This design was run with a modified .lib file in place of the original IHP SG13G2 PDK's. Gate delays, capacitances and power were changed (see the excerpt below), so these are not the results of the original IHP SG13G2. The PDK's .lef, .gds and wire RC files are unchanged.

--- config.mk ---
export PLATFORM = ihp-sg13g2
export DESIGN_NAME = uart_rx_os16
export DESIGN_NICKNAME = d
export VERILOG_FILES = /design/src/rtl/uart_rx_os16.sv
export SDC_FILE = /design/constraint.sdc
export NUM_CORES = 1
export LEC_CHECK = 0
export BUFFER_PORTS_ARGS = -buffer_cell sg13g2_buf_4
export CAP_MARGIN = 20
export CORE_MARGIN = 35
export CORE_UTILIZATION = 41
export DETAILED_ROUTE_END_ITERATION = 10
export LIB_FILES = /design/modified/sg13g2_stdcell_typ_1p20V_25C.lib
export PLACE_DENSITY_LB_ADDON = 0.08
export SLEW_MARGIN = 20
export SYNTH_ARGS = -nofsm -noshare
export SYNTH_HDL_FRONTEND = slang
export SYNTH_SLANG_ARGS = --single-unit
--- constraint.sdc ---
create_clock -name clk -period 1.6 [get_ports clk]
set_clock_uncertainty 0.05 [all_clocks]
set_input_delay 0.16 -clock clk [delete_from_list [all_inputs] [get_ports clk]]
set_output_delay 0.16 -clock clk [all_outputs]
set_load 0.02 [all_outputs]
--- src/rtl/uart_rx_os16.sv ---
// 8N1-style UART receiver driven by a 16x oversampling strobe.
// Samples each bit at mid-bit and hands bytes out through a valid/ready holding register.
module uart_rx_os16 #(
  parameter int DBIT    = 8,
  parameter int SB_TICK = 16
) (
  input  logic            clk,
  input  logic            reset,
  input  logic            s_tick,
  input  logic            rx,
  input  logic            rx_ready,
  output logic            rx_valid,
  output logic [DBIT-1:0] rx_data,
  output logic            frame_err,
  output logic            overrun
);

  localparam int BW = $clog2(DBIT);
  localparam int SW = $clog2(SB_TICK);

  localparam logic [3:0]    TICK_MID  = 4'd7;
  localparam logic [3:0]    TICK_LAST = 4'd15;
  localparam logic [BW-1:0] BIT_LAST  = BW'(DBIT - 1);
  localparam logic [SW-1:0] STOP_LAST = SW'(SB_TICK - 1);

  typedef enum logic [1:0] {
    IDLE  = 2'd0,
    START = 2'd1,
    DATA  = 2'd2,
    STOP  = 2'd3
  } state_e;

  // ---------------------------------------------------------------------------
  // Line synchroniser; resets to the idle (high) level so reset never looks
  // like a start bit.
  // ---------------------------------------------------------------------------
  logic rx_meta_q, rx_meta_d;
  logic rx_s_q, rx_s_d;

  always_comb begin
    rx_meta_d = rx;
    rx_s_d    = rx_meta_q;
  end

  always_ff @(posedge clk or posedge reset) begin
    if (reset) begin
      rx_meta_q <= 1'b1;
      rx_s_q    <= 1'b1;
    end else begin
      rx_meta_q <= rx_meta_d;
      rx_s_q    <= rx_s_d;
    end
  end

  // ---------------------------------------------------------------------------
  // Frame FSM
  // ---------------------------------------------------------------------------
  state_e          state_q, state_d;
  logic [3:0]      tick_cnt_q, tick_cnt_d;
  logic [BW-1:0]   bit_cnt_q, bit_cnt_d;
  logic [SW-1:0]   stop_cnt_q, stop_cnt_d;
  logic [DBIT-1:0] sh_q, sh_d;
  logic            frame_done;

  always_ff @(posedge clk or posedge reset) begin
    if (reset) begin
      state_q    <= IDLE;
      tick_cnt_q <= '0;
      bit_cnt_q  <= '0;
      stop_cnt_q <= '0;
      sh_q       <= '0;
    end else begin
      state_q    <= state_d;
      tick_cnt_q <= tick_cnt_d;
      bit_cnt_q  <= bit_cnt_d;
      stop_cnt_q <= stop_cnt_d;
      sh_q       <= sh_d;
    end
  end

  always_comb begin
    state_d    = state_q;
    tick_cnt_d = tick_cnt_q;
    bit_cnt_d  = bit_cnt_q;
    stop_cnt_d = stop_cnt_q;
    sh_d       = sh_q;
    frame_done = 1'b0;

    unique case (state_q)
      IDLE: begin
        // s_tick is deliberately ignored here, so a tick on the detect cycle is not counted
        if (!rx_s_q) begin
          state_d    = START;
          tick_cnt_d = '0;
        end
      end

      START: begin
        if (s_tick) begin
          if (tick_cnt_q == TICK_MID) begin
            if (!rx_s_q) begin
              state_d    = DATA;
              tick_cnt_d = '0;
              bit_cnt_d  = '0;
            end else begin
              state_d = IDLE;
            end
          end else begin
            tick_cnt_d = tick_cnt_q + 4'd1;
          end
        end
      end

      DATA: begin
        if (s_tick) begin
          if (tick_cnt_q == TICK_LAST) begin
            sh_d       = {rx_s_q, sh_q[DBIT-1:1]};
            tick_cnt_d = '0;
            if (bit_cnt_q == BIT_LAST) begin
              state_d    = STOP;
              stop_cnt_d = '0;
            end else begin
              bit_cnt_d = bit_cnt_q + 1'b1;
            end
          end else begin
            tick_cnt_d = tick_cnt_q + 4'd1;
          end
        end
      end

      STOP: begin
        if (s_tick) begin
          if (stop_cnt_q == STOP_LAST) begin
            frame_done = 1'b1;
            state_d    = IDLE;
          end else begin
            stop_cnt_d = stop_cnt_q + 1'b1;
          end
        end
      end

      default: state_d = IDLE;
    endcase
  end

  // ---------------------------------------------------------------------------
  // Holding register
  // ---------------------------------------------------------------------------
  logic            rx_valid_q, rx_valid_d;
  logic [DBIT-1:0] rx_data_q, rx_data_d;
  logic            frame_err_q, frame_err_d;
  logic            overrun_q, overrun_d;
  logic            consume;

  assign consume = rx_valid_q & rx_ready;

  always_comb begin
    rx_valid_d  = rx_valid_q;
    rx_data_d   = rx_data_q;
    frame_err_d = frame_err_q;
    overrun_d   = overrun_q;

    if (frame_done) begin
      if (!rx_valid_q || rx_ready) begin
        // Bad stop bit still delivers the byte, just flagged
        rx_data_d   = sh_q;
        frame_err_d = ~rx_s_q;
        rx_valid_d  = 1'b1;
        if (consume) overrun_d = 1'b0;
      end else begin
        overrun_d = 1'b1;
      end
    end else if (consume) begin
      rx_valid_d = 1'b0;
      overrun_d  = 1'b0;
    end
  end

  always_ff @(posedge clk or posedge reset) begin
    if (reset) begin
      rx_valid_q  <= 1'b0;
      rx_data_q   <= '0;
      frame_err_q <= 1'b0;
      overrun_q   <= 1'b0;
    end else begin
      rx_valid_q  <= rx_valid_d;
      rx_data_q   <= rx_data_d;
      frame_err_q <= frame_err_d;
      overrun_q   <= overrun_d;
    end
  end

  assign rx_valid  = rx_valid_q;
  assign rx_data   = rx_data_q;
  assign frame_err = frame_err_q;
  assign overrun   = overrun_q;

endmodule

--- ihp-sg13g2_excerpts/config.mk ---
# Some lines of ihp-sg13g2/config.mk
# A value set with ?= is a default, which the design's own settings replace.
export DONT_USE_CELLS += \
sg13g2_lgcp_1 \
sg13g2_sighold \
sg13g2_slgcp_1 \
sg13g2_dfrbp_2
export CORE_MARGIN ?= 17.5
export PLACE_DENSITY ?= 0.65
export MIN_ROUTING_LAYER    ?= Metal2
export MAX_ROUTING_LAYER    ?= Metal5
--- ihp-sg13g2_excerpts/tech.lef ---
# Some lines of ihp-sg13g2/lef/sg13g2_tech.lef
LAYER Metal1
  TYPE ROUTING ;
  DIRECTION HORIZONTAL ;
  PITCH 0.42 ;
  WIDTH 0.16 ;
END Metal1
LAYER Metal2
  TYPE ROUTING ;
  DIRECTION VERTICAL ;
  PITCH 0.48 ;
  WIDTH 0.20 ;
END Metal2
LAYER Metal3
  TYPE ROUTING ;
  DIRECTION HORIZONTAL ;
  PITCH 0.42 ;
  WIDTH 0.20 ;
END Metal3
LAYER Metal4
  TYPE ROUTING ;
  DIRECTION VERTICAL ;
  PITCH 0.48 ;
  WIDTH 0.20 ;
END Metal4
LAYER Metal5
  TYPE ROUTING ;
  DIRECTION HORIZONTAL ;
  PITCH 0.42 ;
  WIDTH 0.20 ;
END Metal5
# Some lines of ihp-sg13g2/lef/sg13g2_stdcell.lef
SITE CoreSite
  CLASS CORE ;
  SIZE 0.48 BY 3.78 ;
END CoreSite
--- ihp-sg13g2_excerpts/setRC.tcl ---
# Some lines of ihp-sg13g2/setRC.tcl
# kohm/um and pF/um, for estimates until the routed wires are extracted.
set_layer_rc -layer Metal2 -resistance 2.53519E-03 -capacitance 1.69121E-04
set_layer_rc -layer Metal3 -resistance 1.54329E-03 -capacitance 1.82832E-04
set_layer_rc -layer Metal4 -resistance 6.31424E-04 -capacitance 1.66454E-04
set_layer_rc -layer Metal5 -resistance 6.84051E-04 -capacitance 8.57431E-05
set_wire_rc -signal -resistance 2.07259E-03 -capacitance 1.73072E-04
set_wire_rc -clock -resistance 2.48603E-03 -capacitance 1.44812E-04
--- ihp-sg13g2_excerpts/modified/cells.lib ---
/* modified .lib (not the original values) */
/* An excerpt, not the whole library; the values are the modified ones that the flow read. Cells:
   for some kinds of gate, the type with the most instances after synthesis (run 1). It also covers
   part of the worst setup path after layout (run 1). Some of that path's arcs have their delay
   table, with only the index points near the path's slews and loads. Of an arc's conditions, only
   those that set its delay on the path are kept. Further tables are examples, with their first few
   index points only. Everything else is left out. */
/* /design/modified/sg13g2_stdcell_typ_1p20V_25C.lib (modified) */
library (sg13g2_stdcell_typ_1p20V_25C) {
  delay_model : table_lookup;
  capacitive_load_unit (1,pf);
  leakage_power_unit : "1pW";
  time_unit : "1ns";
  voltage_unit : "1V";
  nom_voltage : 1.2;
  power_lut_template (POWER_7x7ds1) {
    variable_1 : input_transition_time;
    variable_2 : total_output_net_capacitance;
  }
  lu_table_template (TIMING_DELAY_7x7ds1) {
    variable_1 : input_net_transition;
    variable_2 : total_output_net_capacitance;
  }
  power_lut_template (passive_POWER_7x1ds1) {
    variable_1 : input_transition_time;
  }
  cell (sg13g2_a21oi_1) {
    area : 9.072;
    cell_leakage_power : 293.061;
    pin (Y) {
      direction : "output";
      function : "!((A1*A2)+B1)";
      timing () {
        related_pin : "A1";
        timing_sense : negative_unate;
        timing_type : combinational;
        cell_rise (TIMING_DELAY_7x7ds1) {
          index_1 ("0.0186, 0.0966, 0.174");
          index_2 ("0.001, 0.0234");
          values ( \
            "0.0623906, 0.237675", \
            "0.0966216, 0.280845", \
            "0.11536, 0.317141" \
          );
        }
      }
      internal_power () {
        related_pin : "B1";
        rise_power (POWER_7x7ds1) {
          index_1 ("0.0186, 0.0966, 0.174");
          index_2 ("0.001, 0.0234, 0.039");
          values ( \
            "0.00160949, 0.00193062, 0.00190099", \
            "0.00156683, 0.00175201, 0.00178648", \
            "0.00167735, 0.00169707, 0.00173977" \
          );
        }
      }
    }
    pin (A1) {
      direction : "input";
      capacitance : 0.00313448;
    }
    pin (A2) {
      direction : "input";
      capacitance : 0.00317147;
    }
    pin (B1) {
      direction : "input";
      capacitance : 0.00299342;
    }
  }
  cell (sg13g2_and2_1) {
    area : 9.072;
    pin (X) {
      direction : "output";
      function : "(A*B)";
      timing () {
        related_pin : "B";
        timing_sense : positive_unate;
        timing_type : combinational;
        cell_rise (TIMING_DELAY_7x7ds1) {
          index_1 ("0.0186, 0.0966");
          index_2 ("0.001, 0.0234");
          values ( \
            "0.0843286, 0.166251", \
            "0.121121, 0.203983" \
          );
        }
      }
    }
    pin (A) {
      direction : "input";
      capacitance : 0.00264426;
    }
    pin (B) {
      direction : "input";
      capacitance : 0.00263756;
    }
  }
  cell (sg13g2_and3_1) {
    area : 12.7008;
    pin (X) {
      direction : "output";
      function : "(A*B*C)";
      timing () {
        related_pin : "B";
        timing_sense : positive_unate;
        timing_type : combinational;
        cell_rise (TIMING_DELAY_7x7ds1) {
          index_1 ("0.0186, 0.0966");
          index_2 ("0.001, 0.0234");
          values ( \
            "0.117935, 0.207741", \
            "0.154439, 0.245103" \
          );
        }
      }
    }
    pin (A) {
      direction : "input";
      capacitance : 0.00263715;
    }
    pin (B) {
      direction : "input";
      capacitance : 0.00261499;
    }
    pin (C) {
      direction : "input";
      capacitance : 0.00262338;
    }
  }
  cell (sg13g2_and4_1) {
    area : 14.5152;
    cell_leakage_power : 315.971;
    pin (X) {
      direction : "output";
      function : "(A*B*C*D)";
      timing () {
        related_pin : "A";
        timing_sense : positive_unate;
        timing_type : combinational;
        cell_rise (TIMING_DELAY_7x7ds1) {
          index_1 ("0.0966, 0.174");
          index_2 ("0.001, 0.0234, 0.039");
          values ( \
            "0.171193, 0.270621, 0.324751", \
            "0.200426, 0.300945, 0.355435" \
          );
        }
      }
    }
    pin (A) {
      direction : "input";
      capacitance : 0.00246456;
    }
    pin (B) {
      direction : "input";
      capacitance : 0.00259562;
    }
    pin (C) {
      direction : "input";
      capacitance : 0.00259084;
    }
    pin (D) {
      direction : "input";
      capacitance : 0.00259912;
    }
  }
  cell (sg13g2_buf_1) {
    area : 7.2576;
    cell_leakage_power : 154.444;
    pin (X) {
      direction : "output";
      function : "A";
    }
    pin (A) {
      direction : "input";
      capacitance : 0.00258026;
    }
  }
  cell (sg13g2_buf_2) {
    area : 9.072;
    pin (X) {
      direction : "output";
      function : "A";
      timing () {
        related_pin : "A";
        timing_sense : positive_unate;
        timing_type : combinational;
        cell_rise (TIMING_DELAY_7x7ds1) {
          index_1 ("0.0186, 0.0966, 0.174");
          index_2 ("0.001, 0.0468, 0.078");
          values ( \
            "0.0549469, 0.123678, 0.166568", \
            "0.0916382, 0.161429, 0.204271", \
            "0.115378, 0.18662, 0.229529" \
          );
        }
      }
    }
    pin (A) {
      direction : "input";
      capacitance : 0.00298596;
    }
  }
  cell (sg13g2_dfrbpq_1) {
    area : 48.9888;
    cell_leakage_power : 847.457;
    pin (Q) {
      direction : "output";
      function : "IQ";
      timing () {
        related_pin : "CLK";
        timing_sense : non_unate;
        timing_type : rising_edge;
        cell_rise (TIMING_DELAY_7x7ds1) {
          index_1 ("0.0186, 0.0966");
          index_2 ("0.001, 0.0234, 0.039");
          values ( \
            "0.165691, 0.234849, 0.280764", \
            "0.205516, 0.275284, 0.321322" \
          );
        }
      }
    }
    pin (CLK) {
      direction : "input";
      capacitance : 0.00235423;
      internal_power () {
        rise_power (passive_POWER_7x1ds1) {
          index_1 ("0.0186, 0.0966");
          values ( \
            "0.00938978, 0.00906142" \
          );
        }
      }
    }
    pin (D) {
      direction : "input";
      capacitance : 0.00120668;
    }
    pin (RESET_B) {
      direction : "input";
      capacitance : 0.00432366;
    }
    ff (IQ,IQN) {
      clear : "RESET_B'";
      clocked_on : "CLK";
      next_state : "D";
    }
  }
  cell (sg13g2_inv_1) {
    area : 5.4432;
    cell_leakage_power : 93.2447;
    pin (Y) {
      direction : "output";
      function : "!(A)";
      timing () {
        related_pin : "A";
        timing_sense : negative_unate;
        timing_type : combinational;
        cell_rise (TIMING_DELAY_7x7ds1) {
          index_1 ("0.0186, 0.0966, 0.174");
          index_2 ("0.001, 0.0234, 0.039");
          values ( \
            "0.0160405, 0.0662196, 0.0999469", \
            "0.0310701, 0.0993556, 0.134427", \
            "0.0385783, 0.125603, 0.164765" \
          );
        }
      }
    }
    pin (A) {
      direction : "input";
      capacitance : 0.00324022;
    }
  }
  cell (sg13g2_mux2_1) {
    area : 18.144;
    cell_leakage_power : 312.851;
    pin (X) {
      direction : "output";
      function : "(!S*A0)+(S*A1)";
      timing () {
        related_pin : "S";
        timing_sense : negative_unate;
        timing_type : combinational;
        when : "(A0 * !A1)";
        cell_fall (TIMING_DELAY_7x7ds1) {
          index_1 ("0.0966, 0.174");
          index_2 ("0.001, 0.0234, 0.039");
          values ( \
            "0.239069, 0.330816, 0.381202", \
            "0.26864, 0.360223, 0.410816" \
          );
        }
      }
      internal_power () {
        related_pin : "S";
        rise_power (POWER_7x7ds1) {
          index_1 ("0.0186, 0.0966");
          index_2 ("0.001, 0.0234, 0.039");
          values ( \
            "0.0084414, 0.00879535, 0.00882093", \
            "0.00835645, 0.00869246, 0.00874677" \
          );
        }
      }
    }
    pin (A0) {
      direction : "input";
      capacitance : 0.00325324;
    }
    pin (A1) {
      direction : "input";
      capacitance : 0.00337499;
    }
    pin (S) {
      direction : "input";
      capacitance : 0.00590886;
    }
  }
  cell (sg13g2_nand3_1) {
    area : 9.072;
    cell_leakage_power : 216.218;
    pin (Y) {
      direction : "output";
      function : "!(A*B*C)";
      timing () {
        related_pin : "A";
        timing_sense : negative_unate;
        timing_type : combinational;
        cell_rise (TIMING_DELAY_7x7ds1) {
          index_1 ("0.0186, 0.0966");
          index_2 ("0.001, 0.0234");
          values ( \
            "0.0245939, 0.0858117", \
            "0.0473224, 0.127073" \
          );
        }
      }
    }
    pin (A) {
      direction : "input";
      capacitance : 0.0025342;
    }
    pin (B) {
      direction : "input";
      capacitance : 0.00264835;
    }
    pin (C) {
      direction : "input";
      capacitance : 0.00262167;
    }
  }
  cell (sg13g2_nor2b_1) {
    area : 9.072;
    cell_leakage_power : 310.014;
    pin (Y) {
      direction : "output";
      function : "!(A+!B_N)";
      timing () {
        related_pin : "A";
        timing_sense : negative_unate;
        timing_type : combinational;
        cell_rise (TIMING_DELAY_7x7ds1) {
          index_1 ("0.0186, 0.0966, 0.174");
          index_2 ("0.001, 0.0234, 0.039");
          values ( \
            "0.0381478, 0.181535, 0.278916", \
            "0.0629144, 0.219629, 0.317134", \
            "0.0762656, 0.255746, 0.35479" \
          );
        }
      }
    }
    pin (A) {
      direction : "input";
      capacitance : 0.0032743;
    }
    pin (B_N) {
      direction : "input";
      capacitance : 0.00253784;
    }
  }
  cell (sg13g2_o21ai_1) {
    area : 9.072;
    cell_leakage_power : 307.735;
    pin (Y) {
      direction : "output";
      function : "!((A1+A2)*B1)";
      timing () {
        related_pin : "A1";
        timing_sense : negative_unate;
        timing_type : combinational;
        cell_rise (TIMING_DELAY_7x7ds1) {
          index_1 ("0.0186, 0.0966");
          index_2 ("0.001, 0.0234");
          values ( \
            "0.0641678, 0.214682", \
            "0.0915344, 0.245791" \
          );
        }
      }
    }
    pin (A1) {
      direction : "input";
      capacitance : 0.00394471;
    }
    pin (A2) {
      direction : "input";
      capacitance : 0.0039085;
    }
    pin (B1) {
      direction : "input";
      capacitance : 0.00375527;
    }
  }
  cell (sg13g2_or3_1) {
    area : 12.7008;
    cell_leakage_power : 159.719;
    pin (X) {
      direction : "output";
      function : "(A+B+C)";
      timing () {
        related_pin : "A";
        timing_sense : positive_unate;
        timing_type : combinational;
        cell_rise (TIMING_DELAY_7x7ds1) {
          index_1 ("0.0186, 0.0966");
          index_2 ("0.001, 0.0234");
          values ( \
            "0.0761766, 0.155992", \
            "0.124422, 0.204703" \
          );
        }
      }
    }
    pin (A) {
      direction : "input";
      capacitance : 0.002698;
    }
    pin (B) {
      direction : "input";
      capacitance : 0.00262874;
    }
    pin (C) {
      direction : "input";
      capacitance : 0.0024992;
    }
  }
  cell (sg13g2_xnor2_1) {
    area : 14.5152;
    cell_leakage_power : 362.267;
    pin (Y) {
      direction : "output";
      function : "!(A^B)";
      timing () {
        related_pin : "A";
        timing_sense : non_unate;
        timing_type : combinational;
        cell_rise (TIMING_DELAY_7x7ds1) {
          index_1 ("0.0186, 0.0966, 0.174");
          index_2 ("0.001, 0.0234, 0.039");
          values ( \
            "0.0538521, 0.184551, 0.273584", \
            "0.0811184, 0.216397, 0.30579", \
            "0.0980567, 0.243903, 0.334069" \
          );
        }
      }
    }
    pin (A) {
      direction : "input";
      capacitance : 0.00640884;
    }
    pin (B) {
      direction : "input";
      capacitance : 0.00580067;
    }
  }
}
The following results are with the modified .lib, not the original.
# The excerpt's cells in the synthesized netlist (run 1)
# synth_cell_usage
lib_cell,count,total_area_um2
dfrbpq_1,34,1665.6
mux2_1,21,381.0
a21oi_1,14,127.0
inv_1,10,54.4
nand3_1,8,72.6
o21ai_1,8,72.6
nor2b_1,5,45.4
and4_1,4,58.1
and3_1,4,50.8
and2_1,4,36.3
buf_1,3,21.8
xnor2_1,1,14.5
or3_1,1,12.7
types not in the excerpt (13),37,397.2
all cells,154,3010.0

# Slew, load and delay along the final worst setup path (run 1)
# Extracted parasitics: loads include the wires, and delays are computed at the effective capacitance, not at the whole load.
# layout_path_start
path_kind,reg-to-reg
launch_clk_at_ns,0.2206
# layout_arcs
lib_cell,arc,edge_in_out,wire_delay_in_ns,input_slew_ns,output_load_pF,arc_delay_ns,t_out_ns
dfrbpq_1,CLK->Q,rise->rise,0.0000,0.0426,0.0299,0.2664,0.4869
and4_1,A->X,rise->rise,0.0003,0.1346,0.0108,0.2291,0.7163
and3_1,B->X,rise->rise,0.0001,0.0806,0.0128,0.1944,0.9108
and2_1,B->X,rise->rise,0.0002,0.0815,0.0135,0.1600,1.0709
buf_2,A->X,rise->rise,0.0001,0.0786,0.0571,0.1665,1.2376
mux2_1,S->X,rise->fall,0.0002,0.1203,0.0057,0.2674,1.5052
# layout_capture
arrival_time_ns,1.5052
required_time_ns,1.6343
path_slack_ns,0.1290

The following results are with the modified .lib, not the original.
==> results of run 1 <==
==> state kept, by name, summed over array words and instances (netlist names) <==
name / flops
bit_cnt_q: 3
frame_err: 1
overrun: 1
rx_data: 8
rx_meta_q: 1
rx_s_q: 1
rx_valid: 1
sh_q: 8
state_q: 2
stop_cnt_q: 4
tick_cnt_q: 4
==> kinds of logic (layout without fill, tap and decap cells) <==
group | Yosys count | after routing | share of synthesized area
XOR/XNOR | 2 | 2 | 0.00964
multiplexers | 21 | 21 | 0.127
buffers and inverters | 16 | 55 | 0.0428
flip-flops | 34 | 34 | 0.553
AND/OR/NAND/NOR | 48 | 48 | 0.156
AO/OA/AOI/OAI | 33 | 33 | 0.112
==> worst min path at each step <==
stage,start,end,slack (ns),depth (start not counted)
CTS,rx_ready,overrun,0.06,2
detailed placement,rx_meta_q,rx_s_q,0.15,0
floorplan,rx_meta_q,rx_s_q,0.14,0
global placement,rx_meta_q,rx_s_q,0.15,0
global route,rx_ready,overrun,0.05,2
finish,rx_ready,overrun,0.07,2
==> layer usage <==
metal,global-route usage,share of wire,wire length (µm),vias to the layer above
Metal1,-,-,-,652
Metal5,0,0,0,-
Metal4,0,0.013,66,0
Metal3,0.0445,0.42,2140,18
Metal2,0.0781,0.57,2880,565
==> final cells by class <==
class,count,share of cell area
multi-input cells,104,0.352
inverters,10,0.0158
repair buffers,30,0.0988
flip-flops and latches,34,0.483
clock buffers,15,0.0505
==> synth_stat cells <==
cell	count	area, µm²
nand4_1	4	43.5
a22oi_1	3	32.5
nor3_1	1	9.07
buf_8	1	23.6
a221oi_1	2	29.0
nand3_1	8	72.6
buf_4	2	29.0
inv_1	10	54.4
o21ai_1	8	72.6
nor2_1	3	21.8
a21o_1	6	76.2
nand2b_1	6	54.4
nand2_1	6	43.5
and3_1	4	50.8
dfrbpq_1	34	1670
xnor2_1	1	14.5
nor4_1	1	10.9
and4_1	4	58.1
nor2b_1	5	45.4
or2_1	1	9.07
xor2_1	1	14.5
or3_1	1	12.7
and2_1	4	36.3
a21oi_1	14	127
mux2_1	21	381
buf_1	3	21.8
==> cell usage in the layout (no fill, tap or decap), types with 2 or more instances in the layout <==
cell type	synthesis	final
a21o_1	6	6
a21oi_1	14	14
a221oi_1	2	2
a22oi_1	3	3
and2_1	4	4
and3_1	4	4
and4_1	4	4
buf_1	3	17
buf_2	0	3
buf_4	2	24
dfrbpq_1	34	34
inv_1	10	10
mux2_1	21	21
nand2_1	6	6
nand2b_1	6	6
nand3_1	8	8
nand4_1	4	4
nor2_1	3	3
nor2b_1	5	5
o21ai_1	8	8
==> through the flow <==
stage	power (mW)	instances	worst slack, ns	instance area (µm²)	hold WS [ns]
finish	2.08	193	0.129	3450	0.0678
detailed placement	1.67	177	0.162	3260	0.152
global placement	1.66	177	0.206	3260	0.147
floorplan	1.54	154	0.349	3010	0.144
global route	2.19	193	0.0277	3450	0.0489
CTS	2.10	193	0.120	3450	0.0567
==> report_power, final <==
group	internal [mW]	switching, mW
sequential	1.13	0.0889
combinational	0.189	0.262
clock	0.215	0.197
total	1.53	0.548
==> impl_metrics.csv, run 1 <==
group,metric,value,unit
worst_setup_path,critPathArrivalTime,1.51,ns
final_layout,multi_input_area,1220,µm²
final_layout,fillers,381,
clock_tree,insertion_delay,0.22,ns
floorplan,dieArea,24200,µm²
worst_setup_path,r2r_start,"state_q[0]",
pwr,power.density,603,nW/µm²
job,max_cap_viol_count,0,
timing,fmax,680,MHz
placed_design,dpl.hpwl,3.87,mm
clock_tree,postCtsHoldBufs,1,
floorplan,die_x,156,µm
worst_setup_path,worstPathCellList,"and4_1 -> and3_1 -> and2_1 -> buf_2 -> mux2_1",
final_layout,num_antenna_cells,0,
pwr,leakage,327,nW
worst_setup_path,cp_top_family,"simple AND/OR/NAND/NOR gates",
worst_setup_path,critical_path_depth,5,
final_layout,syn_to_final_growth,14.6,%
worst_setup_path,worstPathMaxFanout,8,
worst_setup_path,worstReg2RegEnd,"rx_data[1]",
final_layout,seqCellArea,1670,µm²
worst_setup_path,critPathKind,"register to register",
timing,fin_crit_sh,0.919,
worst_setup_path,critPathBufInv,1,
floorplan,die_h,156,µm
worst_setup_path,start_kind,"register",
routing,dr_total_vias,1235,
clock_tree,cts_tree,"done",
timing,tns,0,ns
timing,final_hold_viol_count,0,
floorplan,core,6780,µm²
grt,grt_pass1_wl,8.00,mm
grt,gr-total-overflow,0,
worst_setup_path,r2r_setup_slack,0.13,ns
clock_tree,cts_resized,0,
worst_setup_path,crit_end,"rx_data[1]",
final_layout,fin_util,0.509,
clock_tree,root_buffer,"buf_4",
placed_design,place_congestion,0.485,
worst_setup_path,cpMaxStageDelayCell,"dfrbpq_1",
synth,syn_area,3010,µm²
clock_tree,clock_path_buffers,2,
grt,grt_pass1_vias,1233,
synth,synth_seq_cells,34,
worst_setup_path,cp-end-kind,"register",
timing,setup-violations-final,0,
routing,post_drt_via_cell_ratio,6.40,
clock_tree,path_clk_slew,0.04,ns
worst_setup_path,cp_data_required_time,1.63,ns
timing,tightest_slew,0.288,ns
worst_setup_path,max_stage_delay,0.27,ns
routing,drc,0,
timing,drv_fanout,0,
grt,grt_max_degree,9,
clock_tree,clock-sinks,34,
hold_path,hold_path_class,"input pin to register",
floorplan,rows,21,
routing,drtIter0Drc,70,
placed_design,port_buffers,15,
grt,track_usage,0.0298,
synth,synthDistinctLibCells,26,
synth,synth_nets,159,
clock_tree,cts_made_buffers,9,
floorplan,io_pins,16,
floorplan,start_util,0.444,
timing,rsz0062_at_grt,"false",
pwr,peakVddDrop,5.36,mV
final_layout,nNetsFinal,194,
synth,synth.avg_cell_area,19.5,µm²
run_status,status,"completed",
synth,seq_area_frac_synth,0.553,
worst_setup_path,startpoint,"state_q[0]",
routing,ant_nets,0,
routing,avgRoutedWirePerCell,26.3,µm
worst_setup_path,rr_worst_depth,5,
grt,antenna_found_initial,0,
clock_tree,cts-htree-levels,3,
synth,synthCells,154,
timing,slew_headroom,0.885,
synth,synth_warnings,1,
floorplan,num_tap_cells,0,
routing,wl,5.08,mm
clock_tree,cts_setup_buffers,0,
final_layout,drive_gt1_frac,0.140,
routing,first_pass_iters,4,
timing,report.final.slew_viol_count,0,
timing,period_needed,1.47,ns
(Power assumes the default switching activity.)
==> run 2: changes to the inputs <==
--- a/config.mk
+++ b/config.mk
@@ -10,8 +10,9 @@
 export CORE_MARGIN = 35
 export CORE_UTILIZATION = 41
 export DETAILED_ROUTE_END_ITERATION = 10
+export GPL_ROUTABILITY_DRIVEN = 0
 export LIB_FILES = /design/modified/sg13g2_stdcell_typ_1p20V_25C.lib
-export PLACE_DENSITY_LB_ADDON = 0.08
+export PLACE_DENSITY = 0.65
 export SLEW_MARGIN = 20
 export SYNTH_ARGS = -nofsm -noshare
 export SYNTH_HDL_FRONTEND = slang
The following results are with the modified .lib, not the original.
==> impl_metrics.csv, run 2 (synthesized netlist as in run 1, its figures left out) <==
group,metric,value,unit
timing,final_hold_viol_count,0,
worst_setup_path,worstPathMaxFanout,8,
timing,period_needed,1.42,ns
floorplan,num_tap_cells,0,
final_layout,instances_no_fill,193,
floorplan,dieArea,24200,µm²
worst_setup_path,cp_top_family,"simple AND/OR/NAND/NOR gates",
run_status,status,"completed",
grt,antenna_found_initial,0,
timing,report.final.slew_viol_count,0,
routing,wl_metal3,2.01,mm
clock_tree,clock-sinks,34,
final_layout,layout_common_cells,"dfrbpq_1, buf_4, mux2_1",
routing,drtIter0Drc,41,
pwr,leakage,326,nW
timing,slew_headroom,0.890,
pwr,power.density,596,nW/µm²
routing,first_pass_iters,4,
floorplan,die_h,156,µm
worst_setup_path,cpMaxStageDelayCell,"and4_1",
timing,setup-violations-final,0,
floorplan,start_util,0.444,
worst_setup_path,critPathKind,"register to register",
routing,ant_nets,0,
clock_tree,cts_made_buffers,9,
placed_design,place_inst,177,
placed_design,port_buffers,15,
routing,post_drt_via_cell_ratio,6.31,
routing,avgRoutedWirePerCell,24.8,µm
timing,rsz0062_at_grt,"false",
clock_tree,cts_resized,0,
grt,grt_pass1_vias,1225,
placed_design,dpl.hpwl,3.71,mm
job,max_cap_viol_count,0,
clock_tree,path_clk_slew,0.04,ns
timing,tns,0,ns
timing,fin_crit_sh,0.886,
clock_tree,root_buffer,"buf_4",
pwr,peakVddDrop,3.90,mV
worst_setup_path,start_kind,"register",
timing,tightest_slew,0.275,ns
worst_setup_path,cp_data_required_time,1.64,ns
routing,dr_total_vias,1218,
clock_tree,clock_path_buffers,2,
floorplan,io_pins,16,
clock_tree,postCtsHoldBufs,1,
worst_setup_path,critPathArrivalTime,1.46,ns
timing,fmax,705,MHz
worst_setup_path,cp-end-kind,"register",
routing,drc,0,
clock_tree,cts_setup_buffers,0,
final_layout,drive_gt1_frac,0.135,
final_layout,layout_commonest_cell,"dfrbpq_1",
hold_path,hold_path_class,"input pin to register",
floorplan,rows,21,
final_layout,nNetsFinal,194,
routing,metal2_length,2.63,mm
floorplan,core,6780,µm²
timing,drv_fanout,0,
routing,wl,4.79,mm
routing,metal4_length,147,µm
clock_tree,insertion_delay,0.22,ns
worst_setup_path,critPathBufInv,1,
floorplan,die_x,156,µm
final_layout,fillers,381,
final_layout,syn_to_final_growth,14.6,%
grt,grt_pass1_wl,7.53,mm
worst_setup_path,max_stage_delay,0.26,ns
grt,grt_max_degree,9,
grt,gr-total-overflow,0,
final_layout,num_antenna_cells,0,
grt,track_usage,0.0278,
worst_setup_path,worstPathCellList,"and4_1 -> and3_1 -> and2_1 -> buf_2 -> mux2_1",
clock_tree,cts_tree,"done",
clock_tree,cts-htree-levels,3,
## run 2: cell type report
class,instances,area (µm²),share of cell area
clock buffer,15,174,0.0505
multi-input combinational,104,1220,0.352
inverter,10,54.4,0.0158
timing repair buffer,30,339,0.0984
sequential,34,1670,0.483
## run 2: worst reg2reg max path, stage by stage, from the launching register on
cell      delay, ns
dfrbpq_1       0.23
and4_1         0.26
and3_1         0.20
and2_1         0.15
buf_2          0.16
mux2_1         0.25
## run 2: where the power goes
group | switching [mW] | internal, mW
registers | 0.0889 | 1.13
clock network | 0.191 | 0.215
logic | 0.248 | 0.183
total | 0.528 | 1.53
## run 2: worst paths after layout
path | start | to | slack [ns] | cells after the start
max | stop_cnt_q[2] | rx_data[2] | 0.18 | 5
min | rx_ready | overrun | 0.06 | 2
max reg2reg | stop_cnt_q[2] | rx_data[2] | 0.18 | 5
min reg2reg | rx_meta_q | rx_s_q | 0.16 | 0
max in group asynchronous | reset | rx_data[5] | 0.92 | 4
min in group asynchronous | reset | sh_q[1] | 0.18 | 2
## run 2: metrics by stage
step / area (µm²) / util / total power [mW] / hold WS [ns] / worst slack (ns)
after floorplan: 3010 / - / 1.54 / 0.144 / 0.349
after global placement: 3260 / 0.480 / 1.63 / 0.148 / 0.237
after detailed placement: 3260 / 0.480 / 1.65 / 0.149 / 0.194
after CTS: 3450 / 0.509 / 2.07 / 0.0565 / 0.189
after global routing: 3450 / 0.509 / 2.16 / 0.0536 / 0.0975
final: 3450 / 0.509 / 2.06 / 0.0622 / 0.182
## run 2: layer usage
metal | GRT usage | vias up | share of wire
Metal1 | - | 662 | -
Metal2 | 0.0700 | 523 | 0.55
Metal3 | 0.0438 | 33 | 0.42
Metal4 | 0 | 0 | 0.031
Metal5 | 0 | - | 0
==> run 3: changes to the inputs <==
==> constraint.sdc (replaced) <==
create_clock -name clk -period 1.81 [get_ports clk]
set_clock_uncertainty 0.05 [all_clocks]
set_input_delay 0.181 -clock clk [delete_from_list [all_inputs] [get_ports clk]]
set_output_delay 0.181 -clock clk [all_outputs]
set_load 0.02 [all_outputs]
The following results are with the modified .lib, not the original.
==> impl_metrics.csv, run 3 (synthesized netlist as in run 1, its figures left out) <==
group,metric,value,unit
run_status,status,"completed",
hold_path,min_to,"rx_meta_q",
routing,first_pass_iters,4,
timing,rsz0062_at_grt,"false",
worst_setup_path,r2r_setup_slack,0.32,ns
timing,fmax,670,MHz
grt,grt_pass1_vias,1339,
final_layout,nNetsFinal,193,
final_layout,fin_util,0.506,
hold_path,hold_path_startpoint,"rx",
job,max_cap_viol_count,0,
timing,slew_headroom,0.893,
grt,track_usage,0.0292,
pwr,power_switching,0.470,mW
placed_design,port_buffers,15,
grt,grtUsagemetal2,0.0724,
final_layout,stdcell_area,3430,µm²
floorplan,die_h,156,µm
timing,setup-violations-final,0,
worst_setup_path,critPathArrivalTime,1.53,ns
pwr,pwr-share-seq,0.591,
worst_setup_path,critPathKind,"register to register",
final_layout,fillers,380,
final_layout,seqCellArea,1670,µm²
timing,period_needed,1.49,ns
routing,wl,5.04,mm
hold_path,min_delay_path_depth,2,
pwr,sw_frac_of_total,0.258,
floorplan,rows,21,
worst_setup_path,max_stage_delay,0.30,ns
hold_path,hold_path_class,"input pin to register",
worst_setup_path,worstReg2RegEnd,"sh_q[1]",
clock_tree,cts_made_buffers,9,
grt,use_metal4,0,
timing,final_hold_viol_count,0,
final_layout,multi_input_area,1220,µm²
final_layout,layout_common_cells,"dfrbpq_1, buf_4, mux2_1",
floorplan,core,6780,µm²
routing,dr_total_vias,1240,
floorplan,die_x,156,µm
grt,antenna_found_initial,0,
clock_tree,insertion_delay,0.22,ns
grt,grt_use_metal3,0.0471,
grt,grt_pass1_wl,8.09,mm
placed_design,place_area,3260,µm²
routing,drtIter0Drc,38,
routing,post_drt_via_cell_ratio,6.46,
worst_setup_path,start_kind,"register",
routing,ant_nets,0,
clock_tree,cts_tree,"done",
clock_tree,root_buffer,"buf_4",
worst_setup_path,critPathBufInv,1,
clock_tree,clock_path_buffers,2,
pwr,power.density,531,nW/µm²
floorplan,start_util,0.444,
pwr,pwr-share-comb,0.214,
routing,avgRoutedWirePerCell,26.3,µm
timing,report.final.slew_viol_count,0,
worst_setup_path,rr_worst_depth,4,
final_layout,num_antenna_cells,0,
clock_tree,cts_setup_buffers,0,
pwr,leakage,326,nW
timing,tns,0,ns
clock_tree,cts_resized,0,
grt,grt_busiest_layer,"Metal2",
worst_setup_path,cp_data_required_time,1.85,ns
pwr,p_int,1.35,mW
worst_setup_path,critical_path_depth,4,
worst_setup_path,r2r_start,"tick_cnt_q[1]",
clock_tree,clock-sinks,34,
clock_tree,path_clk_slew,0.04,ns
pwr,totalPowerFinal,1.82,mW
worst_setup_path,cpMaxStageDelayCell,"and4_1",
timing,tightest_slew,0.267,ns
timing,drv_fanout,0,
floorplan,dieArea,24200,µm²
grt,gr-total-overflow,0,
timing,fin_crit_sh,0.825,
floorplan,num_tap_cells,0,
final_layout,layout_commonest_cell,"dfrbpq_1",
worst_setup_path,worstPathCellList,"and4_1 -> and3_1 -> buf_1 -> mux2_1",
placed_design,dpl.hpwl,3.97,mm
final_layout,syn_to_final_growth,14.0,%
worst_setup_path,cp-end-kind,"register",
worst_setup_path,worstPathMaxFanout,8,
routing,drc,0,
final_layout,drive_gt1_frac,0.130,
pwr,peakVddDrop,3.33,mV
worst_setup_path,cp_top_family,"simple AND/OR/NAND/NOR gates",
grt,grt_max_degree,9,
clock_tree,postCtsHoldBufs,0,
clock_tree,cts-htree-levels,3,
pwr,pwr-share-clk,0.195,
floorplan,io_pins,16,
[run 3: changes by cell type in the layout (fill, tap and decap cells not counted)]
cell / before / now
buf_1: 18 / 19
buf_2: 2 / 1
dlygate4sd3_1: 1 / 0
[run 3: worst max-delay path by stage]
stage / startpoint / to / slack, ns
final: tick_cnt_q[1] / sh_q[1] / 0.32
after global routing: tick_cnt_q[1] / sh_q[1] / 0.21
after floorplan: state_q[1] / frame_err / 0.56
after global placement: tick_cnt_q[1] / sh_q[1] / 0.33
after detailed placement: tick_cnt_q[1] / sh_q[0] / 0.32
after CTS: tick_cnt_q[1] / sh_q[1] / 0.30
[run 3: area by class of cell]
| class | count | share of cell area |
|---|---|---|
| clock buffers | 15 | 0.0508 |
| flip-flops and latches | 34 | 0.485 |
| repair buffers | 29 | 0.0936 |
| inverters | 10 | 0.0159 |
| multi-input cells | 104 | 0.354 |
[run 3: routing by layer]
metal / vias to the layer above / wire [µm] / share of wire
Metal5: - / 0 / 0
Metal4: 0 / 75 / 0.015
Metal3: 24 / 2170 / 0.43
Metal2: 565 / 2800 / 0.55
Metal1: 651 / - / -
[run 3: worst register-to-register path, stage by stage (launching register included)]
cell and delay [ns]:
dfrbpq_1 0.26, and4_1 0.30, and3_1 0.21, buf_1 0.24, mux2_1 0.30
[run 3: power by group through the flow]
stage	logic [mW]	registers, mW	clock network (mW)
global route	0.431	1.09	0.389
detailed placement	0.384	1.08	0
CTS	0.387	1.08	0.367
floorplan	0.295	1.06	0
global placement	0.372	1.08	0
finish	0.389	1.08	0.355
[run 3: metrics by stage]
step	hold WS [ns]	cells	worst slack, ns
finish	0.0277	192	0.316
global placement	0.146	177	0.334
CTS	0.0221	192	0.296
floorplan	0.144	154	0.559
global route	0.0100	192	0.206
detailed placement	0.156	177	0.317
